===== config.mk =====
export PLATFORM = ihp-sg13g2
export DESIGN_NAME = mult_div
export DESIGN_NICKNAME = d
export VERILOG_FILES = /design/src/rtl/mult_div_pkg.sv /design/src/rtl/mult_div.sv
export SDC_FILE = /design/constraint.sdc
export NUM_CORES = 1
export LEC_CHECK = 0
export CAP_MARGIN = 20
export CORE_MARGIN = 30
export CORE_UTILIZATION = 44
export DETAILED_ROUTE_END_ITERATION = 12
export DONT_BUFFER_PORTS = 1
export HOLD_SLACK_MARGIN = 0.05
export PLACE_DENSITY = 0.62
export SYNTH_ARGS = -nofsm -noshare
export SYNTH_HDL_FRONTEND = slang
export SYNTH_SLANG_ARGS = --single-unit

===== constraint.sdc =====
create_clock -name clk -period 3.3 [get_ports clk]
set_input_delay 0.165 -clock clk [delete_from_list [all_inputs] [get_ports clk]]
set_output_delay 0.165 -clock clk [all_outputs]
set_load 0.01 [all_outputs]

===== src/rtl/mult_div_pkg.sv =====
`default_nettype none
// ============================================================================
// Module   : mult_div_pkg
// Brief    : Shared op encodings, state enumeration and default sizes for the
//            iterative signed multiplier/divider.
// Revision : 1.0 - initial release
// ============================================================================
package mult_div_pkg;

   localparam int WIDTH = 32;
   localparam int ITER  = 32;
   localparam int CNT_W = 6;

   localparam logic OP_MULT = 1'b0;
   localparam logic OP_DIV  = 1'b1;

   typedef enum logic [1:0] {
      ST_IDLE   = 2'd0,
      ST_RUN    = 2'd1,
      ST_FINISH = 2'd2
   } state_t;

endpackage
`default_nettype wire


===== src/rtl/mult_div.sv =====
`default_nettype none
// ============================================================================
// Module   : mult_div
// Brief    : Iterative signed multiply (radix-2 Booth) and signed restoring
//            divide sharing one WIDTH+1 bit add/subtract datapath.
// Revision : 1.0 - initial release
// ============================================================================
module mult_div #(
   parameter int WIDTH = mult_div_pkg::WIDTH,
   parameter int ITER  = mult_div_pkg::ITER
) (
   input  logic             clk,
   input  logic             reset,
   input  logic             start,
   input  logic             op,
   input  logic [WIDTH-1:0] a,
   input  logic [WIDTH-1:0] b,
   output logic             busy,
   output logic             done,
   output logic             div_zero,
   output logic [WIDTH-1:0] hi,
   output logic [WIDTH-1:0] lo
);
   import mult_div_pkg::*;

   state_t               state_q, state_d;
   logic                 op_q;
   logic [WIDTH:0]       acc_q;
   logic [WIDTH-1:0]     qr_q;
   logic                 qm1_q;
   logic [WIDTH-1:0]     mcand_q;
   logic                 neg_quo_q;
   logic                 neg_rem_q;
   logic [CNT_W-1:0]     cnt_q;
   logic [WIDTH-1:0]     hi_q, lo_q;
   logic                 div_zero_q;

   logic                 accept;
   logic                 div0;
   logic                 last_iter;
   logic [WIDTH-1:0]     a_mag, b_mag;

   logic [WIDTH:0]       add_x, add_y, add_sum;
   logic                 add_sub;
   logic [WIDTH:0]       booth_sel;
   logic [WIDTH:0]       acc_step;
   logic [WIDTH-1:0]     qr_step;
   logic                 qm1_step;
   logic [WIDTH-1:0]     res_hi, res_lo;

   assign accept    = (state_q == ST_IDLE) && start;
   assign div0      = (op == OP_DIV) && (b == '0);
   assign last_iter = (state_q == ST_RUN) && (cnt_q == CNT_W'(ITER - 1));
   assign a_mag     = a[WIDTH-1] ? ('0 - a) : a;
   assign b_mag     = b[WIDTH-1] ? ('0 - b) : b;

   // ---------------- FSM: state register ----------------
   always_ff @(posedge clk) begin
      if (reset) begin
         state_q <= ST_IDLE;
      end else begin
         state_q <= state_d;
      end
   end

   // ---------------- FSM: next state ----------------
   always_comb begin
      state_d = state_q;
      case (state_q)
         ST_IDLE: begin
            if (start) begin
               state_d = div0 ? ST_FINISH : ST_RUN;
            end
         end
         ST_RUN: begin
            if (last_iter) begin
               state_d = ST_FINISH;
            end
         end
         ST_FINISH: state_d = ST_IDLE;
         default:   state_d = ST_IDLE;
      endcase
   end

   // ---------------- FSM: outputs ----------------
   always_comb begin
      busy = (state_q != ST_IDLE);
      done = (state_q == ST_FINISH);
   end

   // Shared adder: Booth adds/subtracts the sign-extended multiplicand;
   // division always subtracts the divisor magnitude from the shifted remainder.
   always_comb begin
      add_x   = acc_q;
      add_y   = {mcand_q[WIDTH-1], mcand_q};
      add_sub = qr_q[0] & ~qm1_q;
      if (op_q == OP_DIV) begin
         add_x   = {acc_q[WIDTH-1:0], qr_q[WIDTH-1]};
         add_y   = {1'b0, mcand_q};
         add_sub = 1'b1;
      end
      add_sum = add_x + (add_y ^ {(WIDTH+1){add_sub}}) + {{WIDTH{1'b0}}, add_sub};
   end

   always_comb begin
      booth_sel = acc_q;
      acc_step  = acc_q;
      qr_step   = qr_q;
      qm1_step  = qm1_q;
      if (op_q == OP_MULT) begin
         booth_sel = (qr_q[0] ^ qm1_q) ? add_sum : acc_q;
         acc_step  = {booth_sel[WIDTH], booth_sel[WIDTH:1]};
         qr_step   = {booth_sel[0], qr_q[WIDTH-1:1]};
         qm1_step  = qr_q[0];
      end else if (!add_sum[WIDTH]) begin
         acc_step = add_sum;
         qr_step  = {qr_q[WIDTH-2:0], 1'b1};
      end else begin
         acc_step = add_x;
         qr_step  = {qr_q[WIDTH-2:0], 1'b0};
      end
   end

   // Final result straight from the last step so hi/lo change only with done.
   always_comb begin
      res_hi = acc_step[WIDTH-1:0];
      res_lo = qr_step;
      if (op_q == OP_DIV) begin
         res_hi = neg_rem_q ? ('0 - acc_step[WIDTH-1:0]) : acc_step[WIDTH-1:0];
         res_lo = neg_quo_q ? ('0 - qr_step) : qr_step;
      end
   end

   always_ff @(posedge clk) begin
      if (reset) begin
         op_q       <= OP_MULT;
         acc_q      <= '0;
         qr_q       <= '0;
         qm1_q      <= 1'b0;
         mcand_q    <= '0;
         neg_quo_q  <= 1'b0;
         neg_rem_q  <= 1'b0;
         cnt_q      <= '0;
         hi_q       <= '0;
         lo_q       <= '0;
         div_zero_q <= 1'b0;
      end else if (accept) begin
         op_q       <= op;
         acc_q      <= '0;
         qm1_q      <= 1'b0;
         cnt_q      <= '0;
         div_zero_q <= div0;
         neg_quo_q  <= a[WIDTH-1] ^ b[WIDTH-1];
         neg_rem_q  <= a[WIDTH-1];
         if (op == OP_DIV) begin
            qr_q    <= a_mag;
            mcand_q <= b_mag;
         end else begin
            qr_q    <= a;
            mcand_q <= b;
         end
      end else if (state_q == ST_RUN) begin
         acc_q <= acc_step;
         qr_q  <= qr_step;
         qm1_q <= qm1_step;
         if (last_iter) begin
            cnt_q <= '0;
            hi_q  <= res_hi;
            lo_q  <= res_lo;
         end else begin
            cnt_q <= cnt_q + CNT_W'(1);
         end
      end
   end

   assign hi       = hi_q;
   assign lo       = lo_q;
   assign div_zero = div_zero_q;

endmodule
`default_nettype wire


* Yosys cells after proc, flatten, opt, wreduce, memory -nomap -nowiden
Index checks and enable logic that the tools add are counted.
** Operators by class
- Reductions and logical operators :: 11
- $add $sub $neg :: 7
- Multipliers :: 0
- Shift operators :: 0
- Bitwise operators :: 7
- Div/mod/pow operators :: 0
- Equality and inequality tests :: 5
- Mux-type cells :: 23
- Magnitude comparators :: 0
** Operator list (count)
- 32-bit two-way mux :: 11
- 33-bit two-way mux :: 5
- 1-bit by 32-bit subtractor with 32-bit output, first input constant :: 4
- 33-bit by 1-bit adder with 33-bit output :: 1
- 33-bit adder :: 1
- 33-bit bitwise XOR :: 1
- 32-bit logical NOT :: 1
- 6-bit by 1-bit adder with 6-bit output, second input constant :: 1
- 6-bit by 5-bit equality test with 1-bit output, second input constant :: 1
- 2-bit two-way mux :: 3
- 6-bit two-way mux :: 1
- 2-bit inequality test, second input constant :: 2
- 2-bit case mux with 2 select lines :: 1
- 2-bit AND reduction :: 2
- 2-bit nonzero test :: 2
- 1-bit logical AND :: 3
- 1-bit inverter :: 3
- 3-bit AND reduction :: 1
- 2-bit by 1-bit equality test with 1-bit output, second input constant :: 1
- 2-bit equality test, second input constant :: 1
- 2-bit logical NOT :: 1
- 1-bit two-way mux :: 2
- 2-bit OR reduction :: 1
- 1-bit bitwise XOR :: 2
- 1-bit AND :: 1
** Storage, ports and cells
- Input bits :: 68
- Logic and storage cells :: 65
- Register bits :: 174
- RAM bits :: 0
- Latch bits :: 0
- Memories :: 0
- ROM bits :: 0
- Output and inout port bits :: 67

* Depth between registers and ports, before layout
Gate-level depths: netlist of the first run.
- Depth in word-level cells :: 11
- Depth in mapped cells :: 30
- Mapped depth without buffers :: 18

* Worst setup path after synthesis of the first run
OpenSTA, ideal clock, no wires.
- Path kind :: reg2reg
- From :: reg qm1_q
- To :: reg hi_q[29] (netlist: hi[29])
- Arrival time :: 3.197 ns
- Data required time :: 3.181 ns
- Cell stages (with the launch flop) :: 26
- Path buffers :: 7
- Clock period less this slack :: 3.315 ns
- Setup slack :: -0.015 ns
- Setup time :: 0.119 ns
- Cell sequence :: dfrbpq_1 buf_8 nand2b_2 buf_4 mux2_2 a221oi_1 a221oi_1 or4_1 buf_8 a21o_1 buf_4 a21o_2 a21o_1 a221oi_1 buf_8 mux2_1 a21o_1 buf_1 a21oi_1 and4_1 nand4_1 buf_4 or3_1 a21oi_1 nor3_2 a21o_1
** Between the ends
- Cells in the longest elaborated chain, start to end :: 11
- Elaborated cells on any way between the ends :: 13
- Those cells by class :: add/sub (3); mux (6); bitwise (4)
** RTL lines
- start, declared :: line mult_div.sv:30 : logic qm1_q;
- start signal, assigned :: line mult_div.sv:165 : qm1_q <= qm1_step;
- 1-bit inverter :: line mult_div.sv:96 : add_sub = qr_q[0] & ~qm1_q;
- 1-bit AND :: line mult_div.sv:96
- 1-bit two-way mux :: line mult_div.sv:97 : if (op_q == OP_DIV) begin
- 33-bit bitwise XOR :: line mult_div.sv:102 : add_sum = add_x + (add_y ^ {(WIDTH+1){add_sub}}) + {{WIDTH{1'b0}}, add_sub};
- 33-bit adder :: line mult_div.sv:102
- 33-bit by 1-bit adder with 33-bit output :: line mult_div.sv:102
- 33-bit two-way mux (on tied branches) :: line mult_div.sv:111, mult_div.sv:115
- 33-bit two-way mux (*) :: line mult_div.sv:110 : if (op_q == OP_MULT) begin
- 1-bit by 32-bit subtractor with 32-bit output :: line mult_div.sv:129 : res_hi = neg_rem_q ? ('0 - acc_step[WIDTH-1:0]) : acc_step[WIDTH-1:0];
- 32-bit two-way mux :: line mult_div.sv:129
- 32-bit two-way mux (*) :: line mult_div.sv:128 : if (op_q == OP_DIV) begin
- end signal, assigned :: line mult_div.sv:168 : hi_q <= res_hi;
- end, declared :: line mult_div.sv:35 : logic [WIDTH-1:0] hi_q, lo_q;
Mark *: on every way between the ends. The rest lies on a longest branch, timed or not.
A chain may end at the register's enable or synchronous reset.

* Worst setup path in the final report of the first run
- From :: reg op_q
- To :: reg hi_q[31] (netlist: hi[31])
** Between the ends
- Cells in the longest elaborated chain, start to end :: 9
- Elaborated cells on any way between the ends :: 12
- Those cells by class :: add/sub (3); mux (8); bitwise (1)
** RTL lines
- start, declared :: line mult_div.sv:27 : logic op_q;
- start signal, assigned :: line mult_div.sv:148 : op_q <= op;
- 1-bit two-way mux / 33-bit two-way mux (equally long branches) :: line mult_div.sv:97
- 33-bit bitwise XOR :: line mult_div.sv:102
- 33-bit adder :: line mult_div.sv:102
- 33-bit by 1-bit adder with 33-bit output :: line mult_div.sv:102
- 33-bit two-way mux (on tied branches) :: line mult_div.sv:111, mult_div.sv:115
- 33-bit two-way mux :: line mult_div.sv:110
- 1-bit by 32-bit subtractor with 32-bit output :: line mult_div.sv:129
- 32-bit two-way mux :: line mult_div.sv:129
- 32-bit two-way mux (*) :: line mult_div.sv:128
Marked as above.

==> key figures, run 1 <==
Finish
  – Area Growth Syn to Fin: 26.6%
  – Share of cells above drive strength 1: 10.0%
  – Nets@finish: 3466
  – Finished Core Util: 56.6%

Global route
  – Initial antenna violation count: 0
  – Grt total ovfl: 0
  – Largest net degree at the start of global routing: 99
  – Tot GR Track Use: 10.7%
  – Vias in the first global route: 20.0k
  – Global-route wire length before repair: 141000 microns

Run status
  – Violated checks: max-fanout violations, negative setup slack
  – Status: finished, violations left

STA
  – Actual slew at the worst max-slew pin: 490 ps
  – Min Tclk post-route: 3670 ps
  – Fin crit share: 111%
  – Final Hold Viols: 0
  – Setup TNS: -7290 ps
  – RSZ-0062 raised after global routing: true
  – Worst Skew: 22.5 ps
  – Final worst slack: -373 ps
  – Setup-failing EPs final: 38
  – Max-fanout violation count: 1
  – Final Max Tran Viols: 0
  – Max Freq: 272 MHz
  – Hold slack: 92.7 ps
  – Max-slew headroom: 80.5%

Critical path
  – Crit-path max cell delay: 210 ps
  – Crit end category: register
  – Reg2reg setup slack: -370 ps
  – Reg-to-Reg Start: op_q$_SDFFE_PP0P_
  – Worst-path fanout max: 7
  – Critical path data arrival time: 3930 ps
  – Worst r2r path cells: 26
  – Crit Path Class: reg -> reg
  – Critical R2R Capture: hi[31]$_SDFFE_PP0P_
  – Critical path origin: op_q$_SDFFE_PP0P_
  – Crit-path slowest cell: dfrbpq_2
  – Worst setup SP type: register
  – Crit path required time: 3560 ps

Routing
  – Initial DRC Count: 1544
  – Vias/cell: 6.18
  – Post-route ant nets: 0
  – Final wirelength: 94800 microns
  – Wl on Metal2: 46500 microns
  – Remaining DRCs: 0
  – Detail Route Metal3 WL: 41000 microns
  – Via count: 21.1k
  – Drt pass-1 iters: 5
  – WL Metal4: 7280 microns
  – DR WL/cell: 27.7 microns

CTS
  – CTS tree: done
  – Later-pin clock latency in the skew report: 400 ps
  – Root buf cell: buf_8
  – H-tree levels: 5
  – Clk sinks: 174
  – Inserted Clock Buffers: 49
  – Clk pin slew, worst setup/hold paths: 30 ps
  – Clock Path Buffers: 3

Yosys
  – Post-synthesis cell count: 2604
  – Synth unique cells: 41
  – FF+latch count, synth: 174
  – Top cells by area, synth: dfrbpq_1, a21oi_1, nor2_1, xnor2_1, o21ai_1
  – Sequential fraction of the synthesis area: 26.2%
  – Post-synth top area cell: dfrbpq_1
  – Top-area cell type share of the netlist area: 26.2%
  – Mean post-synth cell area: 12.5 sq um
  – Synthesis Warnings: 1
  – Synth Cell Area: 32600 sq um

Power and ir drop
  – Cell-internal power: 0.00534 W
  – Static Leak: 2190 nW
  – Peak VDD IR: 3.85 mV
  – Part of the power in registers: 41.8%
  – Net Sw Frac: 26.9%
  – Sw Pwr: 0.00197 W
  – PwrDens: 177 nW/um^2
  – Logic pwr share: 28.0%
  – Clock share of power: 30.2%

Die
  – # rows: 71
  – Die height: 332 microns
  – Starting density of the core: 44.7%
  – Die W: 332 microns
  – Core Area: 72900 sq um
  – I/O pins: 135
  – Well Taps: 0
  – Die area: 110000 sq um

Place
  – IO Port Bufs: 0
  – Post-place setup slack: -403 ps
  – Hpwl dp: 74000 microns
  – Routability Congestion: 0.538

Min path
  – Endpoint, Worst Hold: hi[13]$_SDFFE_PP0P_
  – Hold path startpoint: reset
  – Worst min path class: in -> reg
  – Hold Path Stages: 3

Run
  – Max-cap violations: 0
[cell usage after synthesis (all sizes together)]
library cell	n
and4	21
buf	342
or4	10
o21ai	200
nand3	77
nand2b	46
nand4	20
a22oi	42
a21o	55
xor2	45
nor3	94
or2	42
nand3b	14
nand2	233
nor2	338
xnor2	163
and2	74
or3	14
tiehi	1
nor2b	30
mux4	2
and3	20
nor4	27
mux2	80
a21oi	285
inv	81
dfrbpq	174
a221oi	74
[power groups by stage]
stage          combinational, W  sequential, W  clock [W]
4_1_cts                 0.00189        0.00306    0.00223
3_3_place_gp            0.00167        0.00308          0
2_1_floorplan           0.00127        0.00301          0
6_report                0.00205        0.00306    0.00221
3_5_place_dp            0.00170        0.00308          0
5_1_grt                 0.00223        0.00307    0.00233
[worst max-delay path, delay by kind of cell (launching register included)]
family / cells / cell delay (ps)
xor+xnor: 1 / 140
compound gates: 7 / 870
buf+inv: 8 / 780
mux: 2 / 300
simple gates: 8 / 1250
flops: 1 / 210
[sequential cells by signal, indices dropped and copies added, names as in the netlist]
name,count
div_zero,1
lo,32
neg_rem_q,1
mcand_q,32
neg_quo_q,1
cnt_q,6
acc_q,33
hi,32
op_q,1
qm1_q,1
qr_q,32
state_q,2
[timing repair]
item | 4_1_cts | 5_1_grt
pin swaps | 96 | 117
hold buffers | 72 | 12
setup buffers | 108 | 75
gates cloned | 0 | 0
resized for setup | 64 | 144
setup endpoints to repair | 50 | 65
endpoints found under the hold margin | 107 | 8
[placed cells by master, fill, tap and decap left out, types with 19 or more instances in the layout]
cell type,instances
xnor2_1,163
a21o_1,54
tiehi,174
or2_1,42
and4_1,19
a21oi_1,232
buf_1,695
nand2_2,22
and2_1,72
nand2b_1,44
buf_16,23
a21oi_2,53
dlygate4sd3_1,84
nand4_1,20
nor2_1,309
buf_2,82
nor2_2,29
and3_1,19
dfrbpq_1,171
a221oi_1,74
xor2_1,45
nor3_1,81
nor2b_1,25
mux2_1,66
o21ai_1,200
nand3_1,77
inv_1,95
buf_8,68
a22oi_1,42
nand2_1,211
[metrics by stage]
stage	area (sq um)	instances	total power (W)
4_1_cts	39700	3317	0.00718
2_1_floorplan	33900	2777	0.00427
3_3_place_gp	35800	3079	0.00475
6_report	41300	3420	0.00732
3_5_place_dp	35800	3079	0.00478
5_1_grt	41200	3410	0.00763
[layout make-up]
cell class	count	area [sq um]
fillers	4207	31700
multi-input cells	2006	21000
flip-flops and latches	174	8530
repair buffers	912	8430
clock buffers	49	1500
tie cells	174	1260
inverters	81	441
clock inverters	14	76.2
diodes	10	54.4
[cell families after synthesis]
group / Yosys count / share of synthesized area, %
xor gates and xnor gates: 208 / 9.26
DFF: 174 / 26.2
and+or+nand+nor: 1060 / 28.1
muxes: 82 / 4.69
AOI/OAI and AO/OA: 656 / 20.5
other: 1 / 0.0223
buffers and inverters: 423 / 11.3
[worst max path at each step]
stage	to	slack, ps
final	hi[31]$_SDFFE_PP0P_	-370
after floorplan	hi[20]$_SDFFE_PP0P_	-3
after global routing	hi[31]$_SDFFE_PP0P_	-560
after global placement	hi[30]$_SDFFE_PP0P_	-290
after CTS	hi[31]$_SDFFE_PP0P_	-120
after detailed placement	hi[31]$_SDFFE_PP0P_	-400
[per-layer routing]
layer	up-vias	part of all wire [%]	track usage, %
Metal5	-	0.13	0
Metal4	21	7.7	0.770
Metal3	1061	43	16.9
Metal2	9641	49	26.2
Metal1	10400	-	-
Power figures use the tool's default switching activity.
==> run 2: changes to the inputs <==
--- a/config.mk
+++ b/config.mk
@@ -11,7 +11,7 @@
 export DETAILED_ROUTE_END_ITERATION = 12
 export DONT_BUFFER_PORTS = 1
 export HOLD_SLACK_MARGIN = 0.05
-export PLACE_DENSITY = 0.62
+export PLACE_DENSITY = 0.6
 export SYNTH_ARGS = -nofsm -noshare
 export SYNTH_HDL_FRONTEND = slang
 export SYNTH_SLANG_ARGS = --single-unit
==> constraint.sdc (replaced) <==
create_clock -name clk -period 3.8 [get_ports clk]
set_input_delay 0.19 -clock clk [delete_from_list [all_inputs] [get_ports clk]]
set_output_delay 0.19 -clock clk [all_outputs]
set_load 0.01 [all_outputs]
==> run 2 against run 1 <==
Against the previous run: the run ends with max-fanout violations unresolved; first-iteration DRC count shrank 24%; clock power shrank 13%; fmax grew 0.85%; sequential power shrank 13%; total power shrank 17%; design area shrank 12%; routed wire length shrank 5.7%; worst hold slack lost 2.8 ps; register-to-register slack gained 530 ps; critical path depth shrank 2; combinational power shrank 28%; critical path type unchanged; largest power group unchanged.
==> key figures, run 2 (synthesis gave the netlist of run 1 again) <==
Run status
  – Status: finished, violations left
  – Violated checks: max-fanout violations

Critical path
  – Critical path data arrival time: 3900 ps (-30 ps)
  – Crit-path max cell delay: 220 ps (about the same)
  – Reg2reg setup slack: 160 ps (+530 ps)
  – Crit end category: register
  – Crit path required time: 4060 ps (+500 ps)
  – Worst-path fanout max: 6 (-1)
  – Crit-path cells: buf_8, buf_2, mux2_1, buf_2, xnor2_1, buf_1, nor3_1, a21oi_1, a21oi_2, a21o_1, and4_1, a21oi_2, buf_1, a221oi_1, o21ai_1, and4_1, a221oi_1, nand2_2, xnor2_1, mux2_1, xnor2_1, nand2_1, buf_1, a21oi_2
  – Crit-path slowest cell: mux2_1
  – Worst r2r path cells: 24 (-7.7%)
  – Critical R2R Capture: hi[30]$_SDFFE_PP0P_
  – Crit Path Class: reg -> reg
  – Reg-to-Reg Start: op_q$_SDFFE_PP0P_
  – Worst setup SP type: register

Finish
  – Leading cell type in the layout, fill and taps excluded: nor2_1
  – Share of cells above drive strength 1: 5.33% (-4.7 points)
  – # diodes: 0 (-10)
  – Finished Core Util: 50.0% (-6.6 points)
  – Most frequent cells in the layout: nor2_1, buf_1, a21oi_1
  – Area Growth Syn to Fin: 11.8%
  – Max reg flops: 33 (unchanged)
  – Largest Register: acc_q
  – Nets@finish: 2999 (-13%)

Power and ir drop
  – Peak VDD IR: 9.60 mV (+150%)
  – Final Power: 0.00606 W (-17%)
  – PwrDens: 166 nW/um^2 (-6.3%)
  – Static Leak: 2410 nW (+10%)

STA
  – Final worst slack: 158 ps (+531 ps)
  – Final Hold Viols: 0 (unchanged)
  – Min Tclk post-route: 3640 ps (-30.8 ps)
  – Max-fanout violation count: 1 (unchanged)
  – Final Max Tran Viols: 0 (unchanged)
  – Actual slew at the worst max-slew pin: 415 ps (-75.1 ps)
  – Setup-failing EPs final: 0 (-100%)
  – Worst Skew: 15.6 ps (-6.87 ps)
  – Max-slew headroom: 83.5% (+3.0 points)
  – Fin crit share: 95.8% (-15 points)
  – Max Freq: 275 MHz (+0.85%)

CTS
  – Later-pin clock latency in the skew report: 400 ps (about the same)
  – Root buf cell: buf_8
  – CTS tree: done
  – Clk pin slew, worst setup/hold paths: 30 ps (about the same)
  – H-tree levels: 5 (unchanged)
  – Clock Path Buffers: 3 (unchanged)
  – Clk sinks: 174 (unchanged)
  – Inserted Clock Buffers: 49 (unchanged)

Routing
  – Post-route ant nets: 0 (unchanged)
  – Drt pass-1 iters: 5 (unchanged)
  – Remaining DRCs: 0 (unchanged)
  – Vias/cell: 6.48 (+4.8%)
  – Initial DRC Count: 1169 (-24%)
  – Via count: 19.1k (-9.8%)
  – DR WL/cell: 30.4 microns (+9.6%)
  – Final wirelength: 89400 microns (-5.7%)

Global route
  – Initial antenna violation count: 0 (unchanged)
  – Grt total ovfl: 0 (unchanged)
  – Vias in the first global route: 18.4k (-7.8%)
  – Largest net degree at the start of global routing: 68 (-31%)
  – Tot GR Track Use: 10.1% (-0.57 points)
  – Global-route wire length before repair: 132000 microns (-6.4%)

Place
  – Routability Congestion: 0.554 (+3.1%)
  – Hpwl dp: 70300 microns (-5.0%)
  – Post-place setup slack: -41.6 ps (+362 ps)
  – IO Port Bufs: 0 (unchanged)

Die
  – # rows: 71 (unchanged)
  – Well Taps: 0 (unchanged)
  – Starting density of the core: 44.7% (unchanged)
  – Die area: 110000 sq um (unchanged)
  – I/O pins: 135 (unchanged)
  – Die height: 332 microns (unchanged)
  – Core Area: 72900 sq um (unchanged)
  – Die W: 332 microns (unchanged)

Run
  – Max-cap violations: 0 (unchanged)

Min path
  – Hold Path Stages: 3 (unchanged)
  – Hold path startpoint: reset
  – Endpoint, Worst Hold: hi[8]$_SDFFE_PP0P_
  – Worst min path class: in -> reg
run 2: cell types whose count changed in the layout (fill, tap and decap cells not counted), sizes merged:
cell         previous run  this run
antennanp              10         0
dlygate4sd3            84        74
buf                   877       420
run 2: metal layers:
layer	routed length (microns)	up-vias	track usage, %
Metal2	43600	8873	24.2
Metal4	5190	11	0.482
Metal3	40500	731	16.6
Metal1	-	9450	-
Metal5	138	-	0.0673
run 2: critical path, delay by kind of cell, from the launching register on:
| kind | cells | cell delay (ps) |
|---|---|---|
| buffers and inverters | 6 | 700 |
| and+or+nand+nor | 5 | 690 |
| xor gates and xnor gates | 3 | 400 |
| muxes | 2 | 420 |
| DFF | 1 | 200 |
| AOI/OAI and AO/OA | 8 | 1110 |
run 2: repair_timing:
| item | CTS | global route |
|---|---|---|
| resized for setup | 0 | 44 |
| hold buffers | 73 | 1 |
| hold endpoints to repair | 87 | 4 |
| setup buffers | 10 | 62 |
| endpoints found under the setup margin | 10 | 25 |
| pin swaps | 6 | 44 |
run 2: report_power, final:
group / internal [W] / switching (W) / total (W)
Clock: 0.00126 / 0.000666 / 0.00193
Sequential: 0.00258 / 0.0000842 / 0.00266
Combinational: 0.000595 / 0.000870 / 0.00147
Total: 0.00443 / 0.00162 / 0.00606
run 2: worst max-delay path by stage:
| stage | startpoint | cells after the start | slack, ps | to |
|---|---|---|---|---|
| 5_1_grt | op_q$_SDFFE_PP0P_ | 32 | -90 | hi[27]$_SDFFE_PP0P_ |
| 2_1_floorplan | qm1_q$_SDFFE_PP0P_ | 25 | 480 | hi[29]$_SDFFE_PP0P_ |
| 3_3_place_gp | op_q$_SDFFE_PP0P_ | 24 | 110 | hi[29]$_SDFFE_PP0P_ |
| 4_1_cts | op_q$_SDFFE_PP0P_ | 24 | -10 | hi[30]$_SDFFE_PP0P_ |
| 3_5_place_dp | op_q$_SDFFE_PP0P_ | 23 | -40 | hi[30]$_SDFFE_PP0P_ |
| 6_report | op_q$_SDFFE_PP0P_ | 24 | 160 | hi[30]$_SDFFE_PP0P_ |
run 2: area by class of cell:
type,instances,area [sq um]
clock inverter,14,76.2
fill,4532,36500
inverter,81,441
tie,174,1260
multi-input combinational,2006,20500
timing repair buffer,445,4170
sequential,174,8530
clock buffer,49,1500
run 2: per-stage QoR:
step / TNS, ps / instances / hold slack [ps] / cell area, sq um
3_5_place_dp: -96.3 / 2717 / 266 / 32800
6_report: 0 / 2943 / 89.9 / 36500
4_1_cts: -11.3 / 2863 / 50.8 / 35700
3_3_place_gp: 0 / 2717 / 261 / 32800
5_1_grt: -532 / 2943 / 65.0 / 36500
2_1_floorplan: 0 / 2777 / 254 / 33900
==> run 3: changes to the inputs <==
--- a/config.mk
+++ b/config.mk
@@ -10,7 +10,6 @@
 export CORE_UTILIZATION = 44
 export DETAILED_ROUTE_END_ITERATION = 12
 export DONT_BUFFER_PORTS = 1
-export HOLD_SLACK_MARGIN = 0.05
 export PLACE_DENSITY = 0.6
 export SYNTH_ARGS = -nofsm -noshare
 export SYNTH_HDL_FRONTEND = slang
==> constraint.sdc (replaced) <==
create_clock -name clk -period 3.94 [get_ports clk]
set_input_delay 0.197 -clock clk [delete_from_list [all_inputs] [get_ports clk]]
set_output_delay 0.197 -clock clk [all_outputs]
set_load 0.01 [all_outputs]
==> run 3 against run 2 <==
Against the previous run: the flow still finishes with violations (max-fanout violations); clock skew up 1.6 ps; combinational power down 6%; sequential share of layout area is 0.31 points higher; critical endpoint is now hi[31]$_SDFFE_PP0P_; critical path depth up 12; highest routed layer unchanged; final cell count decreased by 0.85%; routed wire length is 1.1% lower; sequential power decreased by 3%.
==> key figures, run 3 (synthesis gave the netlist of run 1 again) <==
Finish
  – Finished Cell Area: 36000 sq um (-1.3%)
  – Share of cells above drive strength 1: 5.28% (-0.057 points)
  – Fillcell total: 4488 (-0.97%)
  – Nets@finish: 2974 (-0.83%)
  – Most frequent cells in the layout: nor2_1, buf_1, a21oi_1
  – # diodes: 0 (unchanged)
  – Max reg flops: 33 (unchanged)
  – Finished Core Util: 49.4% (-0.64 points)
  – Leading cell type in the layout, fill and taps excluded: nor2_1
  – Largest Register: acc_q
  – Area Growth Syn to Fin: 10.4%

Die
  – Well Taps: 0 (unchanged)
  – Die W: 332 microns (unchanged)
  – Die height: 332 microns (unchanged)
  – Die area: 110000 sq um (unchanged)
  – Starting density of the core: 44.7% (unchanged)
  – # rows: 71 (unchanged)
  – I/O pins: 135 (unchanged)
  – Core Area: 72900 sq um (unchanged)

Routing
  – WL Metal4: 5660 microns (+8.9%)
  – Vias/cell: 6.55 (+1.0%)
  – Remaining DRCs: 0 (unchanged)
  – Via count: 19.1k (+0.18%)
  – Detail Route Metal3 WL: 40500 microns (about the same)
  – Wl on Metal2: 42300 microns (-3.1%)
  – Drt pass-1 iters: 5 (unchanged)
  – Post-route ant nets: 0 (unchanged)
  – DR WL/cell: 30.3 microns (-0.22%)
  – Final wirelength: 88500 microns (-1.1%)
  – Initial DRC Count: 1287 (+10%)

Run status
  – Violated checks: max-fanout violations
  – Status: finished, violations left

Global route
  – Grt total ovfl: 0 (unchanged)
  – Global-route wire length before repair: 130000 microns (-1.4%)
  – Largest net degree at the start of global routing: 31 (-54%)
  – Tot GR Track Use: 10.0% (-0.14 points)
  – Vias in the first global route: 18.2k (-1.1%)
  – Initial antenna violation count: 0 (unchanged)

Power and ir drop
  – PwrDens: 161 nW/um^2 (-3.1%)
  – Final Power: 0.00580 W (-4.3%)
  – Static Leak: 2450 nW (+1.5%)
  – Peak VDD IR: 3.84 mV (-60%)

STA
  – Worst Skew: 17.2 ps (+1.57 ps)
  – Setup TNS: 0 ps (unchanged)
  – Max-slew headroom: 82.5% (-0.91 points)
  – Max-fanout violation count: 1 (unchanged)
  – Final Max Tran Viols: 0 (unchanged)
  – Fin crit share: 96.4% (+0.57 points)
  – Max Freq: 263 MHz (-4.1%)
  – Final Hold Viols: 0 (unchanged)
  – Final worst slack: 141 ps (-16.8 ps)
  – Min Tclk post-route: 3800 ps (+157 ps)
  – Actual slew at the worst max-slew pin: 438 ps (+22.8 ps)
  – Setup-failing EPs final: 0 (unchanged)

Critical path
  – Critical path data arrival time: 4050 ps (+150 ps)
  – Crit Path Class: reg -> reg
  – Worst-path fanout max: 8 (+2)
  – Top delay family on crit path: buffers and inverters
  – Crit-path max cell delay: 210 ps (about the same)
  – Crit-path slowest cell: dfrbpq_2
  – CP Buf/Inv Count: 23 (+17)
  – Worst setup SP type: register
  – Crit end category: register
  – Most frequent cell on the critical path: buf_1
  – Crit path required time: 4190 ps (+130 ps)

Run
  – Max-cap violations: 0 (unchanged)

CTS
  – Clock Path Buffers: 3 (unchanged)
  – Clk pin slew, worst setup/hold paths: 30 ps (about the same)
  – H-tree levels: 5 (unchanged)
  – Later-pin clock latency in the skew report: 400 ps (about the same)
  – Root buf cell: buf_8
  – Clk sinks: 174 (unchanged)
  – CTS tree: done
  – Inserted Clock Buffers: 49 (unchanged)

Place
  – Placed cell area: 32800 sq um (-0.26%)
  – IO Port Bufs: 0 (unchanged)
  – Post-place setup slack: -195 ps (-154 ps)
  – Hpwl dp: 70200 microns (-0.11%)
  – Routability Congestion: 0.537 (-3.0%)

Min path
  – Worst min path class: in -> reg
## run 3: stage by stage
step | hold slack (ps) | std cells
CTS | 0.339 | 2817
finish | 7.72 | 2918
global route | 1.97 | 2918
global placement | 264 | 2714
detailed placement | 274 | 2715
floorplan | 254 | 2777
## run 3: area by class of cell
| cell class | instances | area (sq um) | share of cell area (%) |
|---|---|---|---|
| clock buffers | 49 | 1500 | 4.18 |
| tie cells | 174 | 1260 | 3.51 |
| repair buffers | 420 | 3690 | 10.3 |
| clock inverters | 14 | 76.2 | 0.212 |
| multi-input cells | 2006 | 20500 | 56.9 |
| inverters | 81 | 441 | 1.23 |
| flip-flops and latches | 174 | 8530 | 23.7 |
## run 3: worst min-delay path: stages
cell and delay, ps:
nor2b_1 30, a22oi_1 70, o21ai_1 50
## run 3: routing by layer
layer,global-route usage [%],vias to the layer above,part of all wire (%)
Metal4,0.550,7,6.4
Metal2,23.6,8867,48
Metal1,-,9397,-
Metal5,0,-,0.086
Metal3,16.6,828,46
## run 3: path summary, 6_finish.rpt
path	startpoint	end	slack (ps)	cells after the start
max	op_q$_SDFFE_PP0P_	hi[31]$_SDFFE_PP0P_	140	36
min	reset	hi[31]$_SDFFE_PP0P_	8	3
max reg2reg	op_q$_SDFFE_PP0P_	hi[31]$_SDFFE_PP0P_	140	36
min reg2reg	cnt_q[5]$_SDFFE_PP0P_	cnt_q[5]$_SDFFE_PP0P_	280	2
## run 3: where the power goes
group | total, W | internal [W] | switching [W]
combinational | 0.00138 | 0.000548 | 0.000836
sequential | 0.00257 | 0.00249 | 0.0000816
clock | 0.00185 | 0.00122 | 0.000626
total | 0.00580 | 0.00425 | 0.00154
## run 3: timing repair
action,CTS,global route
hold buffers,31,15
setup buffers,8,70
pin swaps,7,54
endpoints found under the setup margin,12,36
endpoints found under the hold margin,38,14
resized for setup,4,52
